### src/rtl/fifo_unpack.sv
// Unpacks DW-bit words from a show-ahead synchronous FIFO into OW-bit chunks, LSB chunk first,
// over a valid/ready stream with back-to-back word reload on the last chunk.
module fifo_unpack #(
   parameter int DW = 32,
   parameter int OW = 8
) (
   input  logic          clk,
   input  logic          reset,
   input  logic          fifo_empty,
   input  logic [DW-1:0] fifo_rd,
   output logic          fifo_re,
   input  logic          clear,
   output logic          m_valid,
   input  logic          m_ready,
   output logic [OW-1:0] m_data,
   output logic          m_last,
   output logic          busy,
   output logic [15:0]   pop_cnt
);

   localparam int RATIO = DW / OW;
   localparam int IW    = $clog2(RATIO);
   localparam logic [IW-1:0] LAST_IDX = IW'(RATIO - 1);

   generate
      if ((DW % OW) != 0 || (DW / OW) < 2) begin : g_param_check
         $error("fifo_unpack: DW must be an integer multiple of OW with DW/OW >= 2");
      end
   endgenerate

   typedef enum logic {
      EMPTY  = 1'b0,
      ACTIVE = 1'b1
   } state_t;

   state_t          state_q, state_next;
   logic [DW-1:0]   hold_q, hold_next;
   logic [IW-1:0]   idx_q, idx_next;
   logic            pop;
   logic [OW-1:0]   chunks [RATIO];

   genvar gi;
   generate
      for (gi = 0; gi < RATIO; gi++) begin : g_chunk
         assign chunks[gi] = hold_q[gi*OW +: OW];
      end
   endgenerate

   always_ff @(posedge clk or posedge reset) begin
      if (reset) begin
         state_q <= EMPTY;
         hold_q  <= '0;
         idx_q   <= '0;
         pop_cnt <= '0;
      end else begin
         state_q <= state_next;
         hold_q  <= hold_next;
         idx_q   <= idx_next;
         if (fifo_re) begin
            pop_cnt <= pop_cnt + 16'd1;
         end
      end
   end

   // clear dominates: a handshake in the same cycle is dropped and nothing is popped.
   always_comb begin
      state_next = state_q;
      hold_next  = hold_q;
      idx_next   = idx_q;
      pop        = 1'b0;
      if (clear) begin
         state_next = EMPTY;
         hold_next  = '0;
         idx_next   = '0;
      end else begin
         case (state_q)
            EMPTY: begin
               if (!fifo_empty) begin
                  pop        = 1'b1;
                  hold_next  = fifo_rd;
                  idx_next   = '0;
                  state_next = ACTIVE;
               end
            end
            ACTIVE: begin
               if (m_ready) begin
                  if (idx_q != LAST_IDX) begin
                     idx_next = idx_q + 1'b1;
                  end else if (!fifo_empty) begin
                     pop       = 1'b1;
                     hold_next = fifo_rd;
                     idx_next  = '0;
                  end else begin
                     idx_next   = '0;
                     state_next = EMPTY;
                  end
               end
            end
            default: begin
               state_next = EMPTY;
            end
         endcase
      end
   end

   // Reset is asynchronous, so the pop strobe must also be cut the moment it rises.
   assign fifo_re = pop & ~reset;
   assign m_valid = (state_q == ACTIVE);
   assign busy    = (state_q == ACTIVE);
   assign m_last  = (state_q == ACTIVE) && (idx_q == LAST_IDX);
   assign m_data  = chunks[idx_q];

endmodule

### config.mk
export PLATFORM = ihp-sg13g2
export DESIGN_NAME = fifo_unpack
export DESIGN_NICKNAME = d
export VERILOG_FILES = /design/src/rtl/fifo_unpack.sv
export SDC_FILE = /design/constraint.sdc
export NUM_CORES = 1
export LEC_CHECK = 0
export BUFFER_PORTS_ARGS = -buffer_cell sg13g2_buf_2
export CORE_AREA = 20 20 133 136
export DETAILED_ROUTE_END_ITERATION = 16
export DIE_AREA = 0 0 153 156
export GPL_TIMING_DRIVEN = 0
export SLEW_MARGIN = 20
export SYNTH_ARGS = -nofsm -noshare
export SYNTH_HDL_FRONTEND = slang
export SYNTH_SLANG_ARGS = --single-unit
### constraint.sdc
create_clock -name clk -period 1.6 [get_ports clk]
set_clock_uncertainty 0.05 [all_clocks]
set_input_delay 0.16 -clock clk [delete_from_list [all_inputs] [get_ports clk]]
set_output_delay 0.16 -clock clk [all_outputs]
set_load 0.05 [all_outputs]
==> impl_metrics.toml, run 1 <==
[setup_path]
r2r-start = "idx_q[0]"
path_cells = "buf_8 -> nand3_1 -> a21oi_2 -> and2_1 -> buf_1 -> buf_2"
critPathKind = "reg2out"
critPathMaxStageDelay_ns = 0.20
cp_max_fo = 6
required_ns = 1.39
worst_ep_arrival_time_ns = 1.28
cpMaxStageDelayCell = "dfrbpq_1"
worstRegToRegCells = 7
endpoint_kind = "output port"
rrSetupSlack_ns = 0.17
r2r-end = "pop_cnt[10]"
start_kind = "register"

[sta]
setup_viol = 0
rsz0062_at_grt = "false"
hold_slack_ns = 0.0374
worst_slew_pin_slew_ns = 0.276
fin_crit_sh = 0.931
drv_fanout = 0
setup_tns_ns = 0
fmax_mhz = 671
fin_ws_ns = 0.110
slew-limit-headroom = 0.890
hold_viol = 0
finalMaxSlewViolations = 0
period_needed_ns = 1.49

[finish]
nNetsFinal = 364
layout.cells.non_filler = 330
area_growth_syn_to_layout_pct = 21.0
finalInstanceArea_mm2 = 0.00525
diodes = 0
drive_gt1_frac = 0.239
fin_util = 0.425

[floorplanning]
tapcell.inserted = 0
dieHeight_um = 156
row_count = 29
coreArea_mm2 = 0.0124
die_w_um = 153
die_area_mm2 = 0.0239
io_pins = 65
start_util = 0.351

[route]
drt-vias-per-instance = 5.65
post-route-drc-count = 0
drt_iter0_drc = 67
wirelength_metal2_um = 5620
wl_metal4_um = 49
first_pass_iters = 4
vias = 1866
drtAntennaViolNets = 0
wl_metal3_um = 3630
post_drt_wl_per_cell_um = 28.2
wirelength_um = 9290

[power_and_ir_drop]
ir_drop_v = 0.00973
power_density_mw_per_mm2 = 522
total_power_mw = 2.74
leakagePower_nw = 460

[yosys]
synth_common_cells = "nand2_1 (73), dfrbpq_1 (51), a21oi_1 (37)"
synthMuxAreaShare = 0.0703
yosysWarnings = 1
ys_ff_latch = 51
yosysSeqAreaShare = 0.576
ys_top_cells_by_area = "dfrbpq_1 (58%), nand2_1 (12%), a21oi_1 (7.7%), mux4_1 (7.0%), xnor2_1 (4.0%)"
syn_avg_cell_area_um2 = 18.9
yosysMostFrequentCell = "nand2_1"
synth-simple-area-share = 0.179
netlist_instances = 230
synth_compound_area_frac = 0.0845
synth_comb_area_leader = "simple AND/OR/NAND/NOR gates"
synth_top_area_frac = 0.576
synthDistinctLibCells = 21
synth_top_cell_by_area = "dfrbpq_1"
synth_ff_type = "dfrbpq_1"
synthXorXnorAreaFrac = 0.0536
syn-num-nets = 267
synthesis.area_mm2 = 0.00434

[min_path]
hp-start = "fifo_empty"
holdPathEnd = "busy"
hold_class = "in2reg"
min_path_cells = 2

[clock_network]
clock_path_buffers = 2
cts_tree = "done"
htree_levels = 3
clk_pin_slew_worst_paths_ns = 0.05
cts_setup_buffers = 0
cts.sinks = 51
clkLatencyLatePin_ns = 0.24
root_buffer = "buf_4"
cts_buffers = 9

[grt]
antenna_found_initial = 0
grtUsageTotal = 0.0542
overflow = 0
grt_max_degree = 9
grt_pass1_wl_um = 14300
grt_pass1_vias = 2013

[placed_design]
place_ws_ns = 0.0650
dp_cells = 315
place_area_mm2 = 0.00507
dp_hpwl_um = 7580
io_buffers = 63
globalplace.congestion = 0.493

[flow_run]
cap_violations = 0

[outcome]
status = "completed"
## how the worst max path moves through the flow
| stage | from | to | cells past startpoint |
|---|---|---|---|
| after floorplan | pop_cnt[0] | pop_cnt[14] | 5 |
| after global placement | reset | hold_q[26] | 2 |
| after detailed placement | clear | pop_cnt[15] | 7 |
| after CTS | idx_q[0] | fifo_re | 6 |
| after global routing | idx_q[0] | fifo_re | 6 |
| final | idx_q[0] | fifo_re | 6 |
## power by group
group,switching [mW],internal (mW)
Clock,0.279,0.217
Combinational,0.225,0.135
Sequential,0.0513,1.83
## critical path: cells and delay by family (launching register included)
family | cells | cell delay (ns)
buffers and inverters | 3 | 0.40
AND/OR/NAND/NOR | 2 | 0.28
flip-flops | 1 | 0.20
AO/OA/AOI/OAI | 1 | 0.18
## sequential cells by signal, summed over array words and instances, names as in the netlist
register / cells
hold_q: 32
idx_q: 2
pop_cnt: 16
busy: 1
## routing by layer
layer,global-route usage,vias to the layer above,share of wire
Metal5,0,-,0
Metal4,0,0,0.0053
Metal3,0.0721,8,0.39
Metal2,0.156,836,0.60
Metal1,-,1022,-
## cells by family (layout without fill, tap and decap cells)
logic type / after synthesis / count (layout)
flops: 51 / 51
compound gates: 40 / 40
simple gates: 96 / 96
xor+xnor: 16 / 16
buf+inv: 19 / 119
mux: 8 / 8
## cells in the final DEF, fill, tap and decap left out, drive strengths merged, types with 2 or more instances in the layout
| cell type | n |
|---|---|
| mux4 | 8 |
| nand2 | 73 |
| dfrbpq | 51 |
| nand3 | 5 |
| inv | 8 |
| nor2 | 3 |
| nand4 | 6 |
| nor4 | 2 |
| buf | 110 |
| xnor2 | 12 |
| xor2 | 4 |
| a21oi | 37 |
| o21ai | 2 |
| and2 | 4 |
## cell type report
cell class                      instances  area (um^2)
Clock inverter                          5         27.2
Inverter                                3         16.3
Fill cell                             789         7120
Multi-Input combinational cell        160         1690
Timing Repair Buffer                   86          749
Clock buffer                            9          131
Sequential cell                        51         2500
Buffer                                 16          142
## what timing repair did
action                     in CTS  in global routing
setup endpoints to repair       6                  1
resized for setup               1                  1
hold endpoints to repair        0                  1
hold buffers                    0                  1
(Power assumes the default switching activity.)
==> run 2: changes to the inputs <==
--- a/config.mk
+++ b/config.mk
@@ -5,6 +5,7 @@
 export SDC_FILE = /design/constraint.sdc
 export NUM_CORES = 1
 export LEC_CHECK = 0
+export ABC_AREA = 1
 export BUFFER_PORTS_ARGS = -buffer_cell sg13g2_buf_2
 export CORE_AREA = 20 20 133 136
 export DETAILED_ROUTE_END_ITERATION = 16
==> run 2 against run 1 <==
Global-route usage fell by 0.22 points. Worst hold slack gained 0.0063 ns. Clock power rose by 1%. Sequential share of layout area is 0.17 points higher. Synthesized cell count grew 20%. Critical path type unchanged. Critical path depth stayed put. Largest power group unchanged. Via count grew 7.9%. Design area shrank 0.35%. Fmax grew 1.7%. Non-clock buffer count fell by 11.
==> impl_metrics.toml, run 2 <==
[setup_path]
r2r-end = "hold_q[21]"
path_cells = "inv_1 -> buf_1 -> nor2_2 -> a22oi_1 -> o21ai_1 -> buf_2"
endpoint_kind = "output port"
rrSetupSlack_ns = 0.17
critPathKind = "reg2out"
start_kind = "register"
worst_ep_arrival_time_ns = 1.25
r2r-start = "busy"
required_ns = 1.39
cpMaxStageDelayCell = "dfrbpq_1"
worstRegToRegCells = 9
cp_max_fo = 8
critPathMaxStageDelay_ns = 0.20

[min_path]
hp-start = "fifo_rd[8]"
hold_class = "in2reg"
holdPathEnd = "hold_q[8]"
min_path_cells = 3

[finish]
reg.largest.list = "hold_q (32), pop_cnt (16), idx_q (2)"
top_register = "hold_q"
fillers = 787
largest_register_ffs = 32
nNetsFinal = 405
layout.cells.non_filler = 371
area_growth_syn_to_layout_pct = 19.9
final_cell_mix = "buf_2 (69), inv_1 (53), dfrbpq_1 (51)"
diodes = 0
drive_gt1_frac = 0.251
final_common_cell = "buf_2"

[route]
wl_metal4_um = 132
drt_iter0_drc = 74
wl_metal3_um = 4230
wirelength_um = 8920
wirelength_metal2_um = 4550
drt-vias-per-instance = 5.43
first_pass_iters = 4
vias = 2014
post-route-drc-count = 0
top_layer = "Metal4"
drtAntennaViolNets = 0
post_drt_wl_per_cell_um = 24.0

[yosys]
netlist_instances = 276
synthDistinctLibCells = 26
yosysMostFrequentCell = "dfrbpq_1"
yosysWarnings = 1
yosysSeqAreaShare = 0.573
synth_common_cells = "dfrbpq_1 (51), nand2_1 (50), inv_1 (49), o21ai_1 (49), nor2_1 (15)"
synth_top_area_frac = 0.573
ys_ff_latch = 51
syn_avg_cell_area_um2 = 15.8
syn-num-nets = 313
ys_top_cells_by_area = "dfrbpq_1 (57%), o21ai_1 (10%), nand2_1 (8.3%), inv_1 (6.1%), nor2_1 (2.5%)"
synth_ff_type = "dfrbpq_1"
synth_top_cell_by_area = "dfrbpq_1"
synthesis.area_mm2 = 0.00436

[sta]
period_needed_ns = 1.46
fmax_mhz = 683
rsz0062_at_grt = "false"
hold_viol = 0
finalMaxSlewViolations = 0
slew-limit-headroom = 0.906
setup_tns_ns = 0
hold_slack_ns = 0.0437
worst_slew_pin_slew_ns = 0.235
setup_viol = 0
fin_crit_sh = 0.915
drv_fanout = 0

[floorplanning]
dieHeight_um = 156
start_util = 0.353
row_count = 29
die_area_mm2 = 0.0239
die_w_um = 153
coreArea_mm2 = 0.0124
tapcell.inserted = 0
io_pins = 65

[grt]
antenna_found_initial = 0
grt_pass1_vias = 2169
overflow = 0
grt_max_degree = 9
grt_pass1_wl_um = 13700
grtUsageTotal = 0.0520

[flow_run]
cap_violations = 0

[power_and_ir_drop]
ir_drop_v = 0.0102
leakagePower_nw = 465
power_density_mw_per_mm2 = 613
total_power_mw = 3.20

[clock_network]
clk_pin_slew_worst_paths_ns = 0.05
clock_path_buffers = 2
clkLatencyLatePin_ns = 0.23
htree_levels = 3
holdBufCountCts = 0
cts.sinks = 51
root_buffer = "buf_4"
cts_buffers = 9
cts_tree = "done"

[placed_design]
globalplace.congestion = 0.542
dp_hpwl_um = 7180
io_buffers = 64
dp_cells = 357

[outcome]
status = "completed"
run 2: cell count changes in the layout (fill, tap and decap cells not counted), sizes merged, moves of 3 or more:
cell,change
buf,-10
a22oi,+9
mux4,-8
xnor2,-8
o21ai,+47
nand4,-5
nand2,-19
nor2b,+6
inv,+46
nor2,+14
a21oi,-28
and2,-3
run 2: area by class of cell:
class / instances / area [um^2] / area share
plain buffers: 10 / 118 / 0.0225
clock buffers: 9 / 131 / 0.0250
clock inverters: 5 / 27.2 / 0.00520
inverters: 49 / 269 / 0.0513
multi-input cells: 166 / 1480 / 0.283
flip-flops and latches: 51 / 2500 / 0.478
repair buffers: 81 / 706 / 0.135
run 2: cells by family (layout without fill, tap and decap cells):
group,after synthesis,in the layout,synth area share
buffers and inverters,59,154,0.0882
AOI/OAI and AO/OA,67,67,0.144
and+or+nand+nor,92,92,0.171
xor gates and xnor gates,7,7,0.0233
DFF,51,51,0.573
run 2: per-stage QoR:
stage                     setup WS, ns  cell area (um^2)   util
after CTS                       0.0437              5230  0.423
after global routing            0.0194              5230  0.423
final                            0.135              5230  0.423
after global placement         -0.0587              4940  0.400
after floorplan                 0.0950              4360      -
after detailed placement        -0.122              5070  0.410
run 2: worst max-delay path by stage:
stage | cells past startpoint | start | endpoint | slack [ns]
floorplan | 7 | reset | pop_cnt[6] | 0.1
global placement | 8 | reset | pop_cnt[11] | -0.06
detailed placement | 11 | reset | pop_cnt[12] | -0.12
CTS | 8 | reset | fifo_re | 0.04
global route | 9 | busy | hold_q[22] | 0.02
finish | 6 | idx_q[1] | m_data[0] | 0.14
run 2: worst max-delay path, delay by kind of cell, from the launching register on:
kind            cells  cell delay (ns)
simple gates        1             0.20
compound gates      2             0.22
buf+inv             3             0.40
flops               1             0.20
run 2: repair_timing:
item,CTS,global route
gates resized for setup,1,1
cloned,0,0
pin swaps,0,0
hold endpoints to repair,0,0
endpoints found under the setup margin,8,2
setup buffers,0,0
run 2: routing by layer:
metal / global-route usage / vias up
Metal2: 0.123 / 880
Metal4: 0.000585 / 0
Metal5: 0 / -
Metal1: - / 1101
Metal3: 0.0885 / 33
run 2: where the power goes:
part	internal (mW)	switching (mW)
logic	0.236	0.525
clock network	0.217	0.283
registers	1.88	0.0666
total	2.33	0.875
==> run 3: changes to the inputs <==
--- a/config.mk
+++ b/config.mk
@@ -7,11 +7,12 @@
 export LEC_CHECK = 0
 export ABC_AREA = 1
 export BUFFER_PORTS_ARGS = -buffer_cell sg13g2_buf_2
-export CORE_AREA = 20 20 133 136
+export CORE_AREA = 20 20 106 172
+export CTS_CLUSTER_DIAMETER = 60
 export DETAILED_ROUTE_END_ITERATION = 16
-export DIE_AREA = 0 0 153 156
+export DIE_AREA = 0 0 126 192
 export GPL_TIMING_DRIVEN = 0
-export SLEW_MARGIN = 20
+export SLEW_MARGIN = 40
 export SYNTH_ARGS = -nofsm -noshare
 export SYNTH_HDL_FRONTEND = slang
 export SYNTH_SLANG_ARGS = --single-unit
==> run 3 against run 2 <==
Combinational power rose by 0.7%. Fmax is 4.2% higher. Sequential share of layout area fell by 0.67 points.
==> impl_metrics.toml, run 3 (synthesis results as in run 2) <==
[sta]
period_needed_ns = 1.41
finalMaxSlewViolations = 0
slew-limit-headroom = 0.904
fmax_mhz = 711
worst_slew_pin_slew_ns = 0.240
setup_viol = 0
hold_viol = 0
setup_tns_ns = 0
rsz0062_at_grt = "false"
hold_slack_ns = 0.103
fin_crit_sh = 0.879
drv_fanout = 0

[setup_path]
r2r-end = "hold_q[25]"
critPathKind = "reg2reg"
cpMaxStageDelayCell = "dfrbpq_1"
r2r-start = "busy"
worst_ep_arrival_time_ns = 1.39
required_ns = 1.59
cp_max_fo = 8
rrSetupSlack_ns = 0.19
path_cells = "inv_1 -> nor2_1 -> nand2_1 -> o21ai_1 -> buf_2 -> buf_4 -> buf_1 -> nand2_1 -> o21ai_1"
start_kind = "register"
endpoint = "hold_q[25]"
endpoint_kind = "register"
cp-startpoint = "busy"
worstRegToRegCells = 9
critPathMaxStageDelay_ns = 0.24

[floorplanning]
die_w_um = 126
start_util = 0.346
tapcell.inserted = 0
coreArea_mm2 = 0.0126
io_pins = 65
die_area_mm2 = 0.0242
row_count = 39
dieHeight_um = 192

[grt]
grt_pass1_vias = 2138
overflow = 0
grtUsageTotal = 0.0534
antenna_found_initial = 0
grt_max_degree = 9
grt_pass1_wl_um = 13800

[clock_network]
clock_path_buffers = 2
clk_pin_slew_worst_paths_ns = 0.03
htree_levels = 3
cts_tree = "done"
cts_buffers = 9
cts_setup_buffers = 0
cts.sinks = 51
root_buffer = "buf_8"
clkLatencyLatePin_ns = 0.17

[finish]
reg.largest.list = "hold_q (32), pop_cnt (16), idx_q (2)"
final_cell_mix = "buf_2 (69), inv_1 (53), dfrbpq_1 (51)"
fin_util = 0.421
fillers = 805
final_common_cell = "buf_2"
seq_area_mm2 = 0.00250
drive_gt1_frac = 0.251
diodes = 0
top_register = "hold_q"
finalInstanceArea_mm2 = 0.00531
nNetsFinal = 404
area_growth_syn_to_layout_pct = 21.6
largest_register_ffs = 32
multiInputGateArea_mm2 = 0.00148

[route]
drt-vias-per-instance = 5.36
drtAntennaViolNets = 0
wirelength_um = 9050
post-route-drc-count = 0
first_pass_iters = 4
vias = 1982
post_drt_wl_per_cell_um = 24.5
drt_iter0_drc = 121

[flow_run]
cap_violations = 0

[power_and_ir_drop]
ir_drop_v = 0.00722
power_density_mw_per_mm2 = 652
leakagePower_nw = 477

[placed_design]
dp_hpwl_um = 7250
globalplace.congestion = 0.540
place_area_mm2 = 0.00506
io_buffers = 64

[min_path]
hold_class = "in2reg"

[outcome]
status = "completed"
[run 3: layout make-up]
type / count / share of cell area
buffer: 10 / 0.0222
timing repair buffer: 80 / 0.132
multi-input combinational: 166 / 0.279
clock buffer: 9 / 0.0400
clock inverter: 5 / 0.00513
inverter: 49 / 0.0506
sequential: 51 / 0.471
[run 3: routing by layer]
layer   routed length (um)  vias to the layer above  global-route usage  part of all wire
Metal2                5230                      855               0.144              0.58
Metal1                   -                     1098                   -                 -
Metal3                3700                       25              0.0778              0.41
Metal4                 110                        4                   0             0.012
Metal5                   7                        -                   0           0.00077
[run 3: critical path, delay by kind of cell (launching register included)]
kind / cells / cell delay (ns)
AOI/OAI and AO/OA: 2 / 0.13
DFF: 1 / 0.24
and+or+nand+nor: 3 / 0.36
buffers and inverters: 4 / 0.50
[run 3: how the worst min path moves through the flow]
| stage | startpoint | end | slack (ns) | cells after the start |
|---|---|---|---|---|
| 2_1_floorplan | hold_q[24] | hold_q[24] | 0.22 | 2 |
| 3_3_place_gp | hold_q[10] | hold_q[10] | 0.23 | 2 |
| 3_5_place_dp | hold_q[17] | hold_q[17] | 0.23 | 2 |
| 4_1_cts | fifo_rd[9] | hold_q[9] | 0.09 | 3 |
| 5_1_grt | fifo_rd[22] | hold_q[22] | 0.1 | 3 |
| 6_report | fifo_rd[9] | hold_q[9] | 0.10 | 3 |
[run 3: through the flow]
stage	power (mW)	setup WS, ns	cells
floorplan	2.47	0.0950	276
global placement	2.70	-0.0669	340
detailed placement	2.73	-0.109	356
CTS	3.48	0.0701	370
global route	3.59	0.0509	370
finish	3.46	0.194	370
[run 3: what timing repair did]
item | CTS | global route
hold buffers | 0 | 0
endpoints found under the setup margin | 0 | 12
resized for setup | 0 | 2
[run 3: where the power goes]
group          internal (mW)  switching, mW
Sequential              1.88         0.0620
Clock                  0.423          0.322
Combinational          0.236          0.530
Total                   2.54          0.913
